File: src/rtl/dmem_cache_ctrl_pkg.sv
`default_nettype none
// ============================================================================
// Module      : dmem_cache_ctrl_pkg
// Description : Shared memory-system definitions. Holds the cache line
//               geometry, the default memory read latency, the controller
//               state encoding and a helper that builds a word address
//               from tag, index and word number.
// Ports       : none (package)
// Revision    : 1.0 - initial release
// ============================================================================
package dmem_cache_ctrl_pkg;

   localparam int TAG_W       = 5;
   localparam int IDX_W       = 8;
   localparam int WORDS       = 4;
   localparam int WORD_W      = $clog2(WORDS);
   localparam int MEM_LAT_DEF = 2;

   typedef enum logic [2:0] {
      S_IDLE  = 3'd0,
      S_WB    = 3'd1,
      S_ALLOC = 3'd2,
      S_FILL  = 3'd3,
      S_RETRY = 3'd4
   } state_t;

   // Byte address of word k of a line; words sit on even byte offsets.
   function automatic logic [15:0] word_addr(input logic [TAG_W-1:0]  tag,
                                             input logic [IDX_W-1:0]  idx,
                                             input logic [WORD_W-1:0] k);
      return {tag, idx, k, 1'b0};
   endfunction

endpackage
`default_nettype wire

File: src/rtl/dmem_cache_ctrl_fill_tracker.sv
`default_nettype none
// ============================================================================
// Module      : fill_tracker
// Description : MEM_LAT-deep shift register of outstanding memory read word
//               indices. A word pushed when its read is accepted pops out
//               exactly MEM_LAT cycles later, in the cycle its data returns.
// Ports       : clk, rst (async, active-low)
//               push, push_k    - read accepted this cycle and its word index
//               pop_valid, pop_k - returning word this cycle and its index
// Revision    : 1.0 - initial release
// ============================================================================
module fill_tracker
   import dmem_cache_ctrl_pkg::*;
#(
   parameter int MEM_LAT = MEM_LAT_DEF
) (
   input  logic              clk,
   input  logic              rst,
   input  logic              push,
   input  logic [WORD_W-1:0] push_k,
   output logic              pop_valid,
   output logic [WORD_W-1:0] pop_k
);

   logic [MEM_LAT-1:0]             vld_q, vld_d;
   logic [MEM_LAT-1:0][WORD_W-1:0] k_q, k_d;

   always_comb begin
      vld_d    = '0;
      k_d      = '0;
      vld_d[0] = push;
      k_d[0]   = push_k;
      for (int i = 1; i < MEM_LAT; i++) begin
         vld_d[i] = vld_q[i-1];
         k_d[i]   = k_q[i-1];
      end
   end

   always_ff @(posedge clk or negedge rst) begin
      if (!rst) begin
         vld_q <= '0;
         k_q   <= '0;
      end else begin
         vld_q <= vld_d;
         k_q   <= k_d;
      end
   end

   assign pop_valid = vld_q[MEM_LAT-1];
   assign pop_k     = k_q[MEM_LAT-1];

endmodule
`default_nettype wire

File: src/rtl/dmem_cache_ctrl.sv
`default_nettype none
// ============================================================================
// Module      : dmem_cache_ctrl
// Description : Data-memory cache controller between the EX/MEM stage and an
//               external direct-mapped cache array plus banked memory.
//               Hits complete in the request cycle; misses write back a dirty
//               victim, stream four reads, fill the line as words return and
//               then retry the compare access.
// Ports       : clk, rst (async, active-low)
//               Addr/DataIn/Rd/Wr            - request from EX/MEM
//               DataOut/Done/Dmem_Stall/CacheHit/Err - pipeline status
//               c_*  - cache array control (out) and status (in)
//               m_*  - memory control (out) and status (in)
// Revision    : 1.0 - initial release
// ============================================================================
module dmem_cache_ctrl
   import dmem_cache_ctrl_pkg::*;
#(
   parameter int MEM_LAT = MEM_LAT_DEF
) (
   input  logic             clk,
   input  logic             rst,
   input  logic [15:0]      Addr,
   input  logic [15:0]      DataIn,
   input  logic             Rd,
   input  logic             Wr,
   output logic [15:0]      DataOut,
   output logic             Done,
   output logic             Dmem_Stall,
   output logic             CacheHit,
   output logic             Err,
   output logic             c_enable,
   output logic             c_comp,
   output logic             c_write,
   output logic             c_valid_in,
   output logic [TAG_W-1:0] c_tag,
   output logic [IDX_W-1:0] c_index,
   output logic [2:0]       c_offset,
   output logic [15:0]      c_data_in,
   input  logic             c_hit,
   input  logic             c_dirty,
   input  logic             c_valid,
   input  logic [TAG_W-1:0] c_tag_out,
   input  logic [15:0]      c_data_out,
   output logic [15:0]      m_addr,
   output logic [15:0]      m_data_in,
   output logic             m_rd,
   output logic             m_wr,
   input  logic [15:0]      m_data_out,
   input  logic             m_stall
);

   state_t            state_q, state_d;
   logic [WORD_W-1:0] k_q, k_d;       // write-back / read-issue word counter
   logic [WORD_W-1:0] ret_q, ret_d;   // returned-word counter
   logic [15:0]       addr_q, addr_d;
   logic [15:0]       data_q, data_d;
   logic              rd_q, rd_d;
   logic              wr_q, wr_d;

   logic              w_req;
   logic              w_err;
   logic              w_hit;
   logic              w_push;
   logic              w_ret_valid;
   logic [WORD_W-1:0] w_ret_k;

   assign w_req  = Rd | Wr;
   assign w_err  = (Rd & Wr) | (w_req & Addr[0]);
   assign w_hit  = c_hit & c_valid;
   assign w_push = (state_q == S_ALLOC) & ~m_stall;

   fill_tracker #(
      .MEM_LAT (MEM_LAT)
   ) u_fill_tracker (
      .clk       (clk),
      .rst       (rst),
      .push      (w_push),
      .push_k    (k_q),
      .pop_valid (w_ret_valid),
      .pop_k     (w_ret_k)
   );

   // ---------------------------------------------------------------- state
   always_ff @(posedge clk or negedge rst) begin
      if (!rst) begin
         state_q <= S_IDLE;
         k_q     <= '0;
         ret_q   <= '0;
         addr_q  <= '0;
         data_q  <= '0;
         rd_q    <= 1'b0;
         wr_q    <= 1'b0;
      end else begin
         state_q <= state_d;
         k_q     <= k_d;
         ret_q   <= ret_d;
         addr_q  <= addr_d;
         data_q  <= data_d;
         rd_q    <= rd_d;
         wr_q    <= wr_d;
      end
   end

   // ----------------------------------------------------------- next state
   always_comb begin
      state_d = state_q;
      k_d     = k_q;
      ret_d   = ret_q;
      addr_d  = addr_q;
      data_d  = data_q;
      rd_d    = rd_q;
      wr_d    = wr_q;

      // Returns overlap the tail of ALLOC, so they are counted in any state.
      if (w_ret_valid) begin
         ret_d = ret_q + 1'b1;
      end

      case (state_q)
         S_IDLE: begin
            if (w_req && !w_err && !w_hit) begin
               addr_d  = Addr;
               data_d  = DataIn;
               rd_d    = Rd;
               wr_d    = Wr;
               k_d     = '0;
               ret_d   = '0;
               state_d = (c_valid && c_dirty) ? S_WB : S_ALLOC;
            end
         end
         S_WB: begin
            if (!m_stall) begin
               k_d = k_q + 1'b1;
               if (k_q == WORD_W'(WORDS - 1)) begin
                  state_d = S_ALLOC;
               end
            end
         end
         S_ALLOC: begin
            if (!m_stall) begin
               k_d = k_q + 1'b1;
               if (k_q == WORD_W'(WORDS - 1)) begin
                  state_d = S_FILL;
               end
            end
         end
         S_FILL: begin
            // The last return always lands after the last issue, i.e. here.
            if (w_ret_valid && ret_q == WORD_W'(WORDS - 1)) begin
               state_d = S_RETRY;
            end
         end
         S_RETRY: begin
            state_d = S_IDLE;
         end
         default: begin
            state_d = S_IDLE;
         end
      endcase
   end

   // --------------------------------------------------------------- outputs
   always_comb begin
      DataOut    = '0;
      Done       = 1'b0;
      Dmem_Stall = 1'b0;
      CacheHit   = 1'b0;
      Err        = 1'b0;
      c_enable   = 1'b0;
      c_comp     = 1'b0;
      c_write    = 1'b0;
      c_valid_in = 1'b0;
      c_tag      = '0;
      c_index    = '0;
      c_offset   = '0;
      c_data_in  = '0;
      m_addr     = '0;
      m_data_in  = '0;
      m_rd       = 1'b0;
      m_wr       = 1'b0;

      // Outputs are gated by reset so they drop without waiting for a clock.
      if (rst) begin
         case (state_q)
            S_IDLE: begin
               if (w_req) begin
                  if (w_err) begin
                     Err = 1'b1;
                  end else begin
                     c_enable   = 1'b1;
                     c_comp     = 1'b1;
                     c_write    = Wr;
                     c_valid_in = Wr;
                     c_tag      = Addr[15:11];
                     c_index    = Addr[10:3];
                     c_offset   = Addr[2:0];
                     c_data_in  = DataIn;
                     if (w_hit) begin
                        Done     = 1'b1;
                        CacheHit = 1'b1;
                        DataOut  = Rd ? c_data_out : 16'h0;
                     end else begin
                        Dmem_Stall = 1'b1;
                     end
                  end
               end
            end
            S_WB: begin
               Dmem_Stall = 1'b1;
               c_enable   = 1'b1;
               c_tag      = addr_q[15:11];
               c_index    = addr_q[10:3];
               c_offset   = {k_q, 1'b0};
               m_wr       = 1'b1;
               m_addr     = word_addr(c_tag_out, addr_q[10:3], k_q);
               m_data_in  = c_data_out;
            end
            S_ALLOC: begin
               Dmem_Stall = 1'b1;
               m_rd       = 1'b1;
               m_addr     = word_addr(addr_q[15:11], addr_q[10:3], k_q);
            end
            S_FILL: begin
               Dmem_Stall = 1'b1;
            end
            S_RETRY: begin
               Done       = 1'b1;
               c_enable   = 1'b1;
               c_comp     = 1'b1;
               c_write    = wr_q;
               c_valid_in = wr_q;
               c_tag      = addr_q[15:11];
               c_index    = addr_q[10:3];
               c_offset   = addr_q[2:0];
               c_data_in  = data_q;
               DataOut    = rd_q ? c_data_out : 16'h0;
            end
            default: begin
            end
         endcase

         // Line fill: the cache port is otherwise idle in ALLOC and FILL.
         if (w_ret_valid && (state_q == S_ALLOC || state_q == S_FILL)) begin
            c_enable   = 1'b1;
            c_comp     = 1'b0;
            c_write    = 1'b1;
            c_valid_in = 1'b1;
            c_tag      = addr_q[15:11];
            c_index    = addr_q[10:3];
            c_offset   = {w_ret_k, 1'b0};
            c_data_in  = m_data_out;
         end
      end
   end

endmodule
`default_nettype wire

File: config.mk
export PLATFORM = ihp-sg13g2
export DESIGN_NAME = dmem_cache_ctrl
export DESIGN_NICKNAME = d
export VERILOG_FILES = /design/src/rtl/dmem_cache_ctrl_pkg.sv /design/src/rtl/dmem_cache_ctrl_fill_tracker.sv /design/src/rtl/dmem_cache_ctrl.sv
export SDC_FILE = /design/constraint.sdc
export NUM_CORES = 1
export LEC_CHECK = 0
export BUFFER_PORTS_ARGS = -buffer_cell sg13g2_buf_4
export CAP_MARGIN = 10
export CORE_MARGIN = 24
export CORE_UTILIZATION = 35
export CTS_CLUSTER_SIZE = 8
export DETAILED_ROUTE_END_ITERATION = 16
export PLACE_DENSITY = 0.66
export SYNTH_ARGS = -nofsm -noshare
export SYNTH_HDL_FRONTEND = slang
export SYNTH_SLANG_ARGS = --single-unit
export TNS_END_PERCENT = 100
File: constraint.sdc
create_clock -name clk -period 1.2 [get_ports clk]
set_input_delay 0.18 -clock clk [delete_from_list [all_inputs] [get_ports clk]]
set_output_delay 0.18 -clock clk [all_outputs]
set_load 0.01 [all_outputs]
==> impl_metrics.py, run 1 <==
metrics = {
    "worst_setup_path": {
        "crit_chain": "or2_1 -> nor4_2 -> buf_4 -> buf_1 -> nand2_1 -> nand2_1 -> buf_4",
        "path_max_fanout": 6,
        "crit_type": "register to output pin",
        "worst-r2r-cell-count": 9,
        "worstSetupStartpointType": "register",
        "worstPathRequired_ps": 1020,
        "cpPeakStageDelay_ps": 220,
        "slowest_stage": "dfrbpq_2",
        "cp.arrival_ps": 1260,
        "endpoint_kind": "output pin",
    },
    "clock_tree": {
        "clk_latency_ps": 230,
        "path_clk_slew_ps": 50,
        "cts_buffers": 9,
        "ctsHtreeMaxLevel": 3,
        "clockBufferDepth": 2,
        "cts-root-buf": "buf_4",
        "cts_tree": "built",
        "clock-sinks": 47,
    },
    "run_status": {
        "outcome": "complete, but fails checks",
        "violations": "negative setup slack",
    },
    "finish": {
        "nets": 668,
        "layout-drive-gt1-share": 0.468,
        "regArea_mm2": 0.00231,
        "fillers": 665,
        "layout_common_cells": "buf_4, buf_8, buf_1, dfrbpq_1, nand2_1",
        "area_delta_synth_final_pct": 82.3,
        "multiInputGateArea_mm2": 0.00273,
        "final_common_cell": "buf_4",
        "n_antenna_cell": 0,
    },
    "timing": {
        "fin_ws_ps": -241,
        "fin_crit_sh": 1.20,
        "timing_hold_violations_final": 0,
        "max_freq_mhz": 694,
        "skew_ps": 6.46,
        "slew_headroom": 0.910,
        "slew_viol_final": 0,
        "setup-tns-final_ps": -15420,
        "tightest_slew_ps": 225,
        "setup_viol": 90,
        "holdWs_ps": 140,
        "min_period_ps": 1440,
        "drv_fanout": 0,
        "rsz0062_at_grt": "true",
    },
    "die": {
        "fp.dieH_um": 170,
        "fp.dieW_um": 170,
        "core_area_mm2": 0.0143,
        "die-area_mm2": 0.0289,
        "nWellTaps": 0,
        "pin_count": 167,
        "std_cell_rows": 31,
        "initial_core_util": 0.364,
    },
    "yosys": {
        "yosys_warnings": 1,
        "synth_area_leader_cell": "dfrbpq_1",
        "synthesis.nets": 410,
        "synth.avg_cell_area_um2": 15.6,
        "netlist_area_mm2": 0.00521,
        "ys_ff_latch": 47,
        "synth.area.top_cells": "dfrbpq_1, mux2_1, nand2_1",
        "synth_top_area_share": 0.442,
        "syn-instance-count": 333,
        "synth-seq-area-share": 0.442,
        "synth_ff_type": "dfrbpq_1",
        "yosysUniqueCellTypes": 30,
    },
    "pwr": {
        "max-vdd-ir-drop_v": 0.00696,
        "cellLeakagePower_nw": 416,
        "p_per_area_mw_per_mm2": 316,
    },
    "placement": {
        "dpl_worst_slack_ps": -35.2,
        "port_buffers": 165,
        "dp_hpwl_mm": 14.0,
        "place_congestion": 0.578,
    },
    "route": {
        "ant_nets": 0,
        "viasPerCell": 5.53,
        "drt-initial-drc-count": 225,
        "finalWirelength_mm": 17.9,
        "firstDrtPassIters": 4,
        "wl_per_cell_um": 30.0,
        "drc": 0,
        "via_count": 3294,
    },
    "global_route": {
        "grt_pass1_vias": 3360,
        "grt_overflow": 0,
        "grt_usage": 0.0799,
        "grt_pass1_wl_mm": 25.5,
        "grt_max_degree": 9,
        "antenna_found_initial": 0,
    },
    "job": {
        "cap_violations": 0,
    },
    "hold_path": {
        "hold_class": "primary input to asynchronous set/reset pin",
    },
}
-- kinds of logic (layout without fill, tap and decap cells) --
kind of cell / after synthesis / count (layout) / share of synthesized area
other: 1 / 1 / 0.00139
DFF: 47 / 47 / 0.442
xor gates and xnor gates: 4 / 4 / 0.0112
muxes: 33 / 33 / 0.115
AOI/OAI and AO/OA: 55 / 55 / 0.107
and+or+nand+nor: 147 / 147 / 0.247
buffers and inverters: 46 / 309 / 0.0760
-- layer usage --
| metal | GRT usage | routed length, µm | up-vias |
|---|---|---|---|
| Metal5 | 0 | 0 | - |
| Metal1 | - | - | 1684 |
| Metal3 | 0.109 | 6540 | 68 |
| Metal2 | 0.219 | 10700 | 1542 |
| Metal4 | 0.00469 | 600 | 0 |
-- path summary, 6_finish.rpt --
path | to | slack, ps | from
setup / recovery | c_data_in[14] | -240 | state_q[2]
hold / removal | wr_q | 140 | rst
setup reg to reg | state_q[0] | -60 | state_q[0]
hold reg to reg | u_fill_tracker.pop_k[1] | 190 | u_fill_tracker.k_d[3]
max in group asynchronous | data_q[8] | 390 | rst
min in group clk | data_q[9] | 140 | DataIn[9]
-- critical path: cells and delay by family (launching register included) --
family                 cells  cell delay, ps
flip-flops                 1             220
buffers and inverters      3             350
AND/OR/NAND/NOR            4             460
-- state kept, by name (all words and copies together), names as in the netlist --
register	flops
u_fill_tracker.vld_q	2
ret_q	2
u_fill_tracker.pop_k	2
rd_q	1
addr_q	16
u_fill_tracker.k_d	2
data_q	16
state_q	3
wr_q	1
k_q	2
-- cell type report --
class | instances | area share
clock inverter | 1 | 0.000574
tie | 1 | 0.000765
inverter | 24 | 0.0138
timing repair buffer | 269 | 0.436
sequential | 47 | 0.243
multi-input combinational | 239 | 0.288
clock buffer | 15 | 0.0184
-- repair_timing --
item | CTS | global route
hold buffers | 0 | 0
pin swaps | 52 | 15
gates resized for setup | 90 | 41
endpoints found under the hold margin | 0 | 0
endpoints found under the setup margin | 88 | 119
setup buffers | 37 | 10
-- stage by stage --
| stage | total power, mW | std cells | util | area, µm² |
|---|---|---|---|---|
| after floorplan | 2.13 | 333 | - | 5210 |
| after global placement | 2.32 | 537 | 0.565 | 8080 |
| after detailed placement | 2.32 | 537 | 0.565 | 8080 |
| after CTS | 3.01 | 590 | 0.646 | 9230 |
| after global routing | 3.10 | 596 | 0.664 | 9490 |
| final | 3.00 | 596 | 0.664 | 9490 |
-- power breakdown --
group | switching, mW | internal [mW] | total, mW
combinational | 0.0876 | 0.141 | 0.229
clock | 0.359 | 0.335 | 0.694
sequential | 0.000000000225 | 2.08 | 2.08
total | 0.447 | 2.56 | 3.00
-- cells in the mapped netlist, types with 3 or more instances --
cell type	instances
nand2_1	53
dfrbpq_1	47
and2_1	38
mux2_1	33
inv_1	24
a22oi_1	22
o21ai_1	18
nor3_1	13
buf_1	11
a21oi_1	10
nor2_1	9
nand3_1	7
nand3b_1	7
nand2b_1	6
buf_4	5
a21o_1	4
buf_8	4
and3_1	3
or2_1	3
Power figures use the tool's default switching activity.
==> run 2: changes to the inputs <==
--- a/config.mk
+++ b/config.mk
@@ -7,11 +7,13 @@
 export LEC_CHECK = 0
 export BUFFER_PORTS_ARGS = -buffer_cell sg13g2_buf_4
 export CAP_MARGIN = 10
+export CELL_PAD_IN_SITES_DETAIL_PLACEMENT = 1
+export CELL_PAD_IN_SITES_GLOBAL_PLACEMENT = 2
 export CORE_MARGIN = 24
-export CORE_UTILIZATION = 35
+export CORE_UTILIZATION = 25
 export CTS_CLUSTER_SIZE = 8
 export DETAILED_ROUTE_END_ITERATION = 16
-export PLACE_DENSITY = 0.66
+export PLACE_DENSITY_LB_ADDON = 0.1
 export SYNTH_ARGS = -nofsm -noshare
 export SYNTH_HDL_FRONTEND = slang
 export SYNTH_SLANG_ARGS = --single-unit
==> run 2 against run 1 <==
The flow still finishes with violations (negative setup slack). Via count shrank 4.1%. Worst hold slack gained 51 ps. Wire length up 6.2%. Combinational power is 2% lower. First-iteration DRC count shrank 54%. Clock power is 51% higher. Clock skew down 1.7 ps. Fmax rose by 4.9%. Cell area up 3.6%. Final cell count is 1.2% lower. Setup slack better by 67 ps. Core utilization is 18 points lower.
==> impl_metrics.py, run 2 (same netlist as run 1, synthesis figures left out) <==
metrics = {
    "placement": {
        "dp_cells": 550,
        "dp_hpwl_mm": 15.5,
        "port_buffers": 165,
        "place_congestion": 0.583,
        "dpl_cell_area_mm2": 0.00816,
    },
    "timing": {
        "skew_ps": 4.74,
        "min_period_ps": 1370,
        "fin_crit_sh": 1.14,
        "slew_headroom": 0.908,
        "fin_ws_ps": -174,
        "holdWs_ps": 190,
        "slew_viol_final": 0,
        "setup_viol": 86,
        "max_freq_mhz": 728,
        "tightest_slew_ps": 231,
        "rsz0062_at_grt": "true",
        "timing_hold_violations_final": 0,
        "drv_fanout": 0,
    },
    "global_route": {
        "grt_usage": 0.0658,
        "grt_pass1_vias": 3407,
        "grt_max_degree": 9,
        "antenna_found_initial": 0,
        "grt_overflow": 0,
        "grt_pass1_wl_mm": 26.6,
    },
    "finish": {
        "reg_top3": "addr_q x16, data_q x16, state_q x3",
        "layout_common_cells": "buf_4, buf_8, buf_1, nand2_2, dfrbpq_1",
        "final_area_mm2": 0.00983,
        "nets": 661,
        "post-route-util": 0.488,
        "stdcell_count": 589,
        "final_common_cell": "buf_4",
        "layout-drive-gt1-share": 0.497,
        "n_antenna_cell": 0,
        "area_delta_synth_final_pct": 88.8,
    },
    "run_status": {
        "outcome": "complete, but fails checks",
        "violations": "negative setup slack",
    },
    "route": {
        "ant_nets": 0,
        "firstDrtPassIters": 4,
        "via_count": 3159,
        "viasPerCell": 5.36,
        "drc": 0,
        "drt-initial-drc-count": 103,
        "wl_per_cell_um": 32.3,
        "finalWirelength_mm": 19.0,
    },
    "clock_tree": {
        "clockBufferDepth": 2,
        "cts_buffers": 9,
        "ctsHtreeMaxLevel": 3,
        "cts-root-buf": "buf_8",
        "cts_hold_buf": 0,
        "clock-sinks": 47,
        "path_clk_slew_ps": 30,
        "clk_latency_ps": 170,
        "cts_tree": "built",
    },
    "worst_setup_path": {
        "slowest_stage": "dfrbpq_2",
        "crit_buf_inv": 4,
        "timing.rr.end": "state_q[1]",
        "worstSetupStartpointType": "register",
        "worst-r2r-cell-count": 7,
        "worstPathRequired_ps": 1020,
        "cp.arrival_ps": 1190,
        "endpoint_kind": "output pin",
        "rr_startpoint": "state_q[0]",
        "critPathTopFamily": "simple AND/OR/NAND/NOR gates",
        "path_max_fanout": 7,
        "rrSetupSlack_ps": 40,
        "crit_type": "register to output pin",
        "cpPeakStageDelay_ps": 210,
        "crit_chain": "or2_1 -> nor4_2 -> buf_8 -> buf_16 -> buf_16 -> nand2_2 -> nand2_2 -> buf_8",
    },
    "pwr": {
        "power_mw": 3.36,
        "max-vdd-ir-drop_v": 0.00626,
        "p_per_area_mw_per_mm2": 342,
        "cellLeakagePower_nw": 712,
    },
    "die": {
        "pin_count": 167,
        "die-area_mm2": 0.0370,
        "fp.dieW_um": 192,
        "nWellTaps": 0,
        "fp.dieH_um": 192,
        "std_cell_rows": 37,
        "core_area_mm2": 0.0201,
        "initial_core_util": 0.259,
    },
    "hold_path": {
        "min_from": "u_fill_tracker.k_d[3]",
        "hold_depth": 0,
        "worstHoldEndpoint": "u_fill_tracker.pop_k[1]",
        "hold_class": "register to register",
    },
    "job": {
        "cap_violations": 0,
    },
}
==> run 2: cell types whose count changed in the layout (fill, tap and decap cells not counted), moves of 5 or more <==
cell | previous run | this run
buf_1 | 59 | 52
and2_1 | 31 | 37
buf_16 | 3 | 10
nand2_1 | 37 | 9
and2_2 | 7 | 1
buf_8 | 65 | 81
nand2_2 | 16 | 44
buf_4 | 145 | 121
nor3_2 | 13 | 8
nor3_1 | 1 | 6
==> run 2: timing repair <==
| action | CTS | global route |
|---|---|---|
| hold endpoints to repair | 0 | 0 |
| setup buffers | 18 | 10 |
| setup endpoints to repair | 96 | 126 |
| pin swaps | 24 | 55 |
| gates resized for setup | 89 | 87 |
==> run 2: worst max-delay path by stage <==
| stage | startpoint | to | slack (ps) | depth (start not counted) |
|---|---|---|---|---|
| after floorplan | state_q[2] | Done | -30 | 5 |
| after detailed placement | rst | c_data_in[4] | -30 | 9 |
| final | state_q[2] | c_data_in[6] | -170 | 8 |
| after global placement | rst | data_q[8] | -10 | 4 |
| after CTS | state_q[2] | c_data_in[6] | -150 | 8 |
| after global routing | state_q[0] | c_index[6] | -270 | 8 |
==> run 2: routing by layer <==
metal	up-vias	routed length, µm	track usage
Metal1	1673	-	-
Metal2	1466	11800	0.181
Metal3	20	7070	0.0924
Metal4	0	119	0
Metal5	-	0	0
==> run 2: worst reg2reg max path, stage delays in order (launching register included) <==
cell      delay [ps]
dfrbpq_2         210
buf_8             80
buf_2             70
xnor2_1          160
buf_2            160
nor2_2            40
a22oi_1          120
mux2_1           190
==> run 2: power by group <==
| group | switching (mW) | internal (mW) | total (mW) |
|---|---|---|---|
| registers | 0.000000000210 | 2.09 | 2.09 |
| clock network | 0.435 | 0.611 | 1.05 |
| logic | 0.0871 | 0.137 | 0.224 |
| total | 0.522 | 2.84 | 3.36 |
==> run 2: area by class of cell <==
class	count	area, µm²
clock inverter	1	5.44
clock buffer	15	256
sequential	47	2310
fill	1337	10300
tie	1	7.26
timing repair buffer	262	4360
multi-input combinational	239	2770
inverter	24	131
==> run 2: through the flow <==
| step | setup slack (ps) | setup TNS [ps] |
|---|---|---|
| after detailed placement | -30.5 | -192 |
| after CTS | -154 | -8660 |
| after floorplan | -28.4 | -28.4 |
| final | -174 | -10080 |
| after global placement | -14.1 | -111 |
| after global routing | -266 | -17690 |
==> run 3: changes to the inputs <==
--- a/config.mk
+++ b/config.mk
@@ -5,15 +5,16 @@
 export SDC_FILE = /design/constraint.sdc
 export NUM_CORES = 1
 export LEC_CHECK = 0
-export BUFFER_PORTS_ARGS = -buffer_cell sg13g2_buf_4
 export CAP_MARGIN = 10
 export CELL_PAD_IN_SITES_DETAIL_PLACEMENT = 1
 export CELL_PAD_IN_SITES_GLOBAL_PLACEMENT = 2
 export CORE_MARGIN = 24
-export CORE_UTILIZATION = 25
+export CORE_UTILIZATION = 33
 export CTS_CLUSTER_SIZE = 8
 export DETAILED_ROUTE_END_ITERATION = 16
+export DONT_BUFFER_PORTS = 1
 export PLACE_DENSITY_LB_ADDON = 0.1
+export SKIP_LAST_GASP = 1
 export SYNTH_ARGS = -nofsm -noshare
 export SYNTH_HDL_FRONTEND = slang
 export SYNTH_SLANG_ARGS = --single-unit
==> run 3 against run 2 <==
Register-to-register slack about the same. Fmax about the same. Cell area down 31%. Critical path type unchanged. Final cell count down 31%. Critical path depth down 1. First-iteration DRC count up 16%. Die area down 19%. Flip-flop and latch count unchanged. The flow still finishes with violations (negative setup slack). Wire length down 18%.
==> impl_metrics.py, run 3 (same netlist as run 1, synthesis figures left out) <==
metrics = {
    "clock_tree": {
        "cts-root-buf": "buf_4",
        "ctsHtreeMaxLevel": 3,
        "cts_buffers": 9,
        "clk_latency_ps": 230,
        "cts_hold_buf": 0,
        "path_clk_slew_ps": 50,
        "clockBufferDepth": 2,
        "cts_tree": "built",
        "clock-sinks": 47,
    },
    "route": {
        "drc": 0,
        "via_count": 2550,
        "ant_nets": 0,
        "finalWirelength_mm": 15.6,
        "firstDrtPassIters": 4,
        "viasPerCell": 6.23,
        "drt-initial-drc-count": 119,
        "wl_per_cell_um": 38.2,
    },
    "die": {
        "fp.dieH_um": 174,
        "std_cell_rows": 32,
        "die-area_mm2": 0.0301,
        "initial_core_util": 0.344,
        "core_area_mm2": 0.0152,
        "pin_count": 167,
        "fp.dieW_um": 174,
        "nWellTaps": 0,
    },
    "worst_setup_path": {
        "crit_chain": "buf_2 -> nor2b_1 -> and2_2 -> o21ai_1 -> buf_8 -> buf_8 -> o21ai_1",
        "slowest_stage": "dfrbpq_2",
        "rrSetupSlack_ps": 50,
        "path_max_fanout": 8,
        "crit_type": "register to output pin",
        "endpoint_kind": "output pin",
        "worst-r2r-cell-count": 7,
        "timing.rr.end": "k_q[1]",
        "crit_buf_inv": 3,
        "worstPathRequired_ps": 1020,
        "rr_startpoint": "state_q[1]",
        "cp.arrival_ps": 1190,
        "critPathTopFamily": "buffers and inverters",
        "worstSetupStartpointType": "register",
        "cpPeakStageDelay_ps": 210,
    },
    "global_route": {
        "antenna_found_initial": 0,
        "grt_pass1_wl_mm": 22.7,
        "grt_pass1_vias": 2798,
        "grt_usage": 0.0679,
        "grt_max_degree": 54,
        "grt_overflow": 0,
    },
    "timing": {
        "tightest_slew_ps": 204,
        "fin_crit_sh": 1.15,
        "holdWs_ps": 41.4,
        "slew_viol_final": 0,
        "fin_ws_ps": -175,
        "timing_hold_violations_final": 0,
        "rsz0062_at_grt": "true",
        "setup_viol": 86,
        "skew_ps": 8.70,
        "drv_fanout": 0,
        "setup-tns-final_ps": -8650,
        "min_period_ps": 1370,
        "max_freq_mhz": 727,
        "slew_headroom": 0.919,
    },
    "pwr": {
        "p_per_area_mw_per_mm2": 416,
        "max-vdd-ir-drop_v": 0.0192,
        "cellLeakagePower_nw": 540,
        "power_mw": 2.81,
    },
    "finish": {
        "reg_top3": "addr_q x16, data_q x16, state_q x3",
        "layout_common_cells": "nand2_2, dfrbpq_1, and2_2, mux2_1, buf_1",
        "n_antenna_cell": 0,
        "final_area_mm2": 0.00675,
        "post-route-util": 0.446,
        "area_delta_synth_final_pct": 29.7,
        "nets": 481,
        "layout-drive-gt1-share": 0.423,
        "fillers": 1034,
        "stdcell_count": 409,
    },
    "job": {
        "cap_violations": 0,
    },
    "hold_path": {
        "hold_class": "primary input to asynchronous set/reset pin",
    },
    "placement": {
        "dpl_cell_area_mm2": 0.00555,
        "dpl_worst_slack_ps": -12.4,
        "dp_hpwl_mm": 12.2,
        "dp_cells": 369,
        "port_buffers": 0,
        "place_congestion": 0.586,
    },
    "run_status": {
        "outcome": "complete, but fails checks",
        "violations": "negative setup slack",
    },
}
## run 3: cell types whose count changed in the layout (fill, tap and decap cells not counted), sizes merged
cell	delta
buf	-180
## run 3: power breakdown
part	switching [mW]	internal, mW
Sequential	0.000000000202	2.08
Clock	0.360	0.335
Combinational	0.0185	0.0123
## run 3: layout make-up
class / count / area (µm²) / share of cell area
clock buffer: 15 / 174 / 0.0258
multi-input combinational: 239 / 2860 / 0.423
inverter: 24 / 140 / 0.0207
sequential: 47 / 2310 / 0.342
clock inverter: 1 / 5.44 / 0.000806
tie: 1 / 7.26 / 0.00107
timing repair buffer: 82 / 1260 / 0.186
## run 3: metal layers
layer / global-route usage / wire length [µm]
Metal4: 0 / 88
Metal2: 0.181 / 9270
Metal3: 0.0995 / 6270
Metal5: 0 / 0
## run 3: worst register-to-register path: cells and delay by family, from the launching register on
kind | cells | stage delay [ps]
flops | 1 | 210
xor+xnor | 1 | 160
simple gates | 3 | 340
buf+inv | 3 | 330
## run 3: what timing repair did
item | CTS | global route
setup buffers | 20 | 6
setup endpoints to repair | 93 | 119
gates resized for setup | 128 | 36
pin swaps | 50 | 21
## run 3: worst max path at each step
stage	endpoint	slack, ps	cells past startpoint	from
global placement	c_data_in[0]	5	6	state_q[1]
global route	c_tag[3]	-270	7	state_q[2]
floorplan	Done	-30	5	state_q[2]
CTS	DataOut[6]	-180	6	state_q[1]
finish	c_index[0]	-170	7	state_q[2]
detailed placement	c_data_in[1]	-10	6	state_q[1]
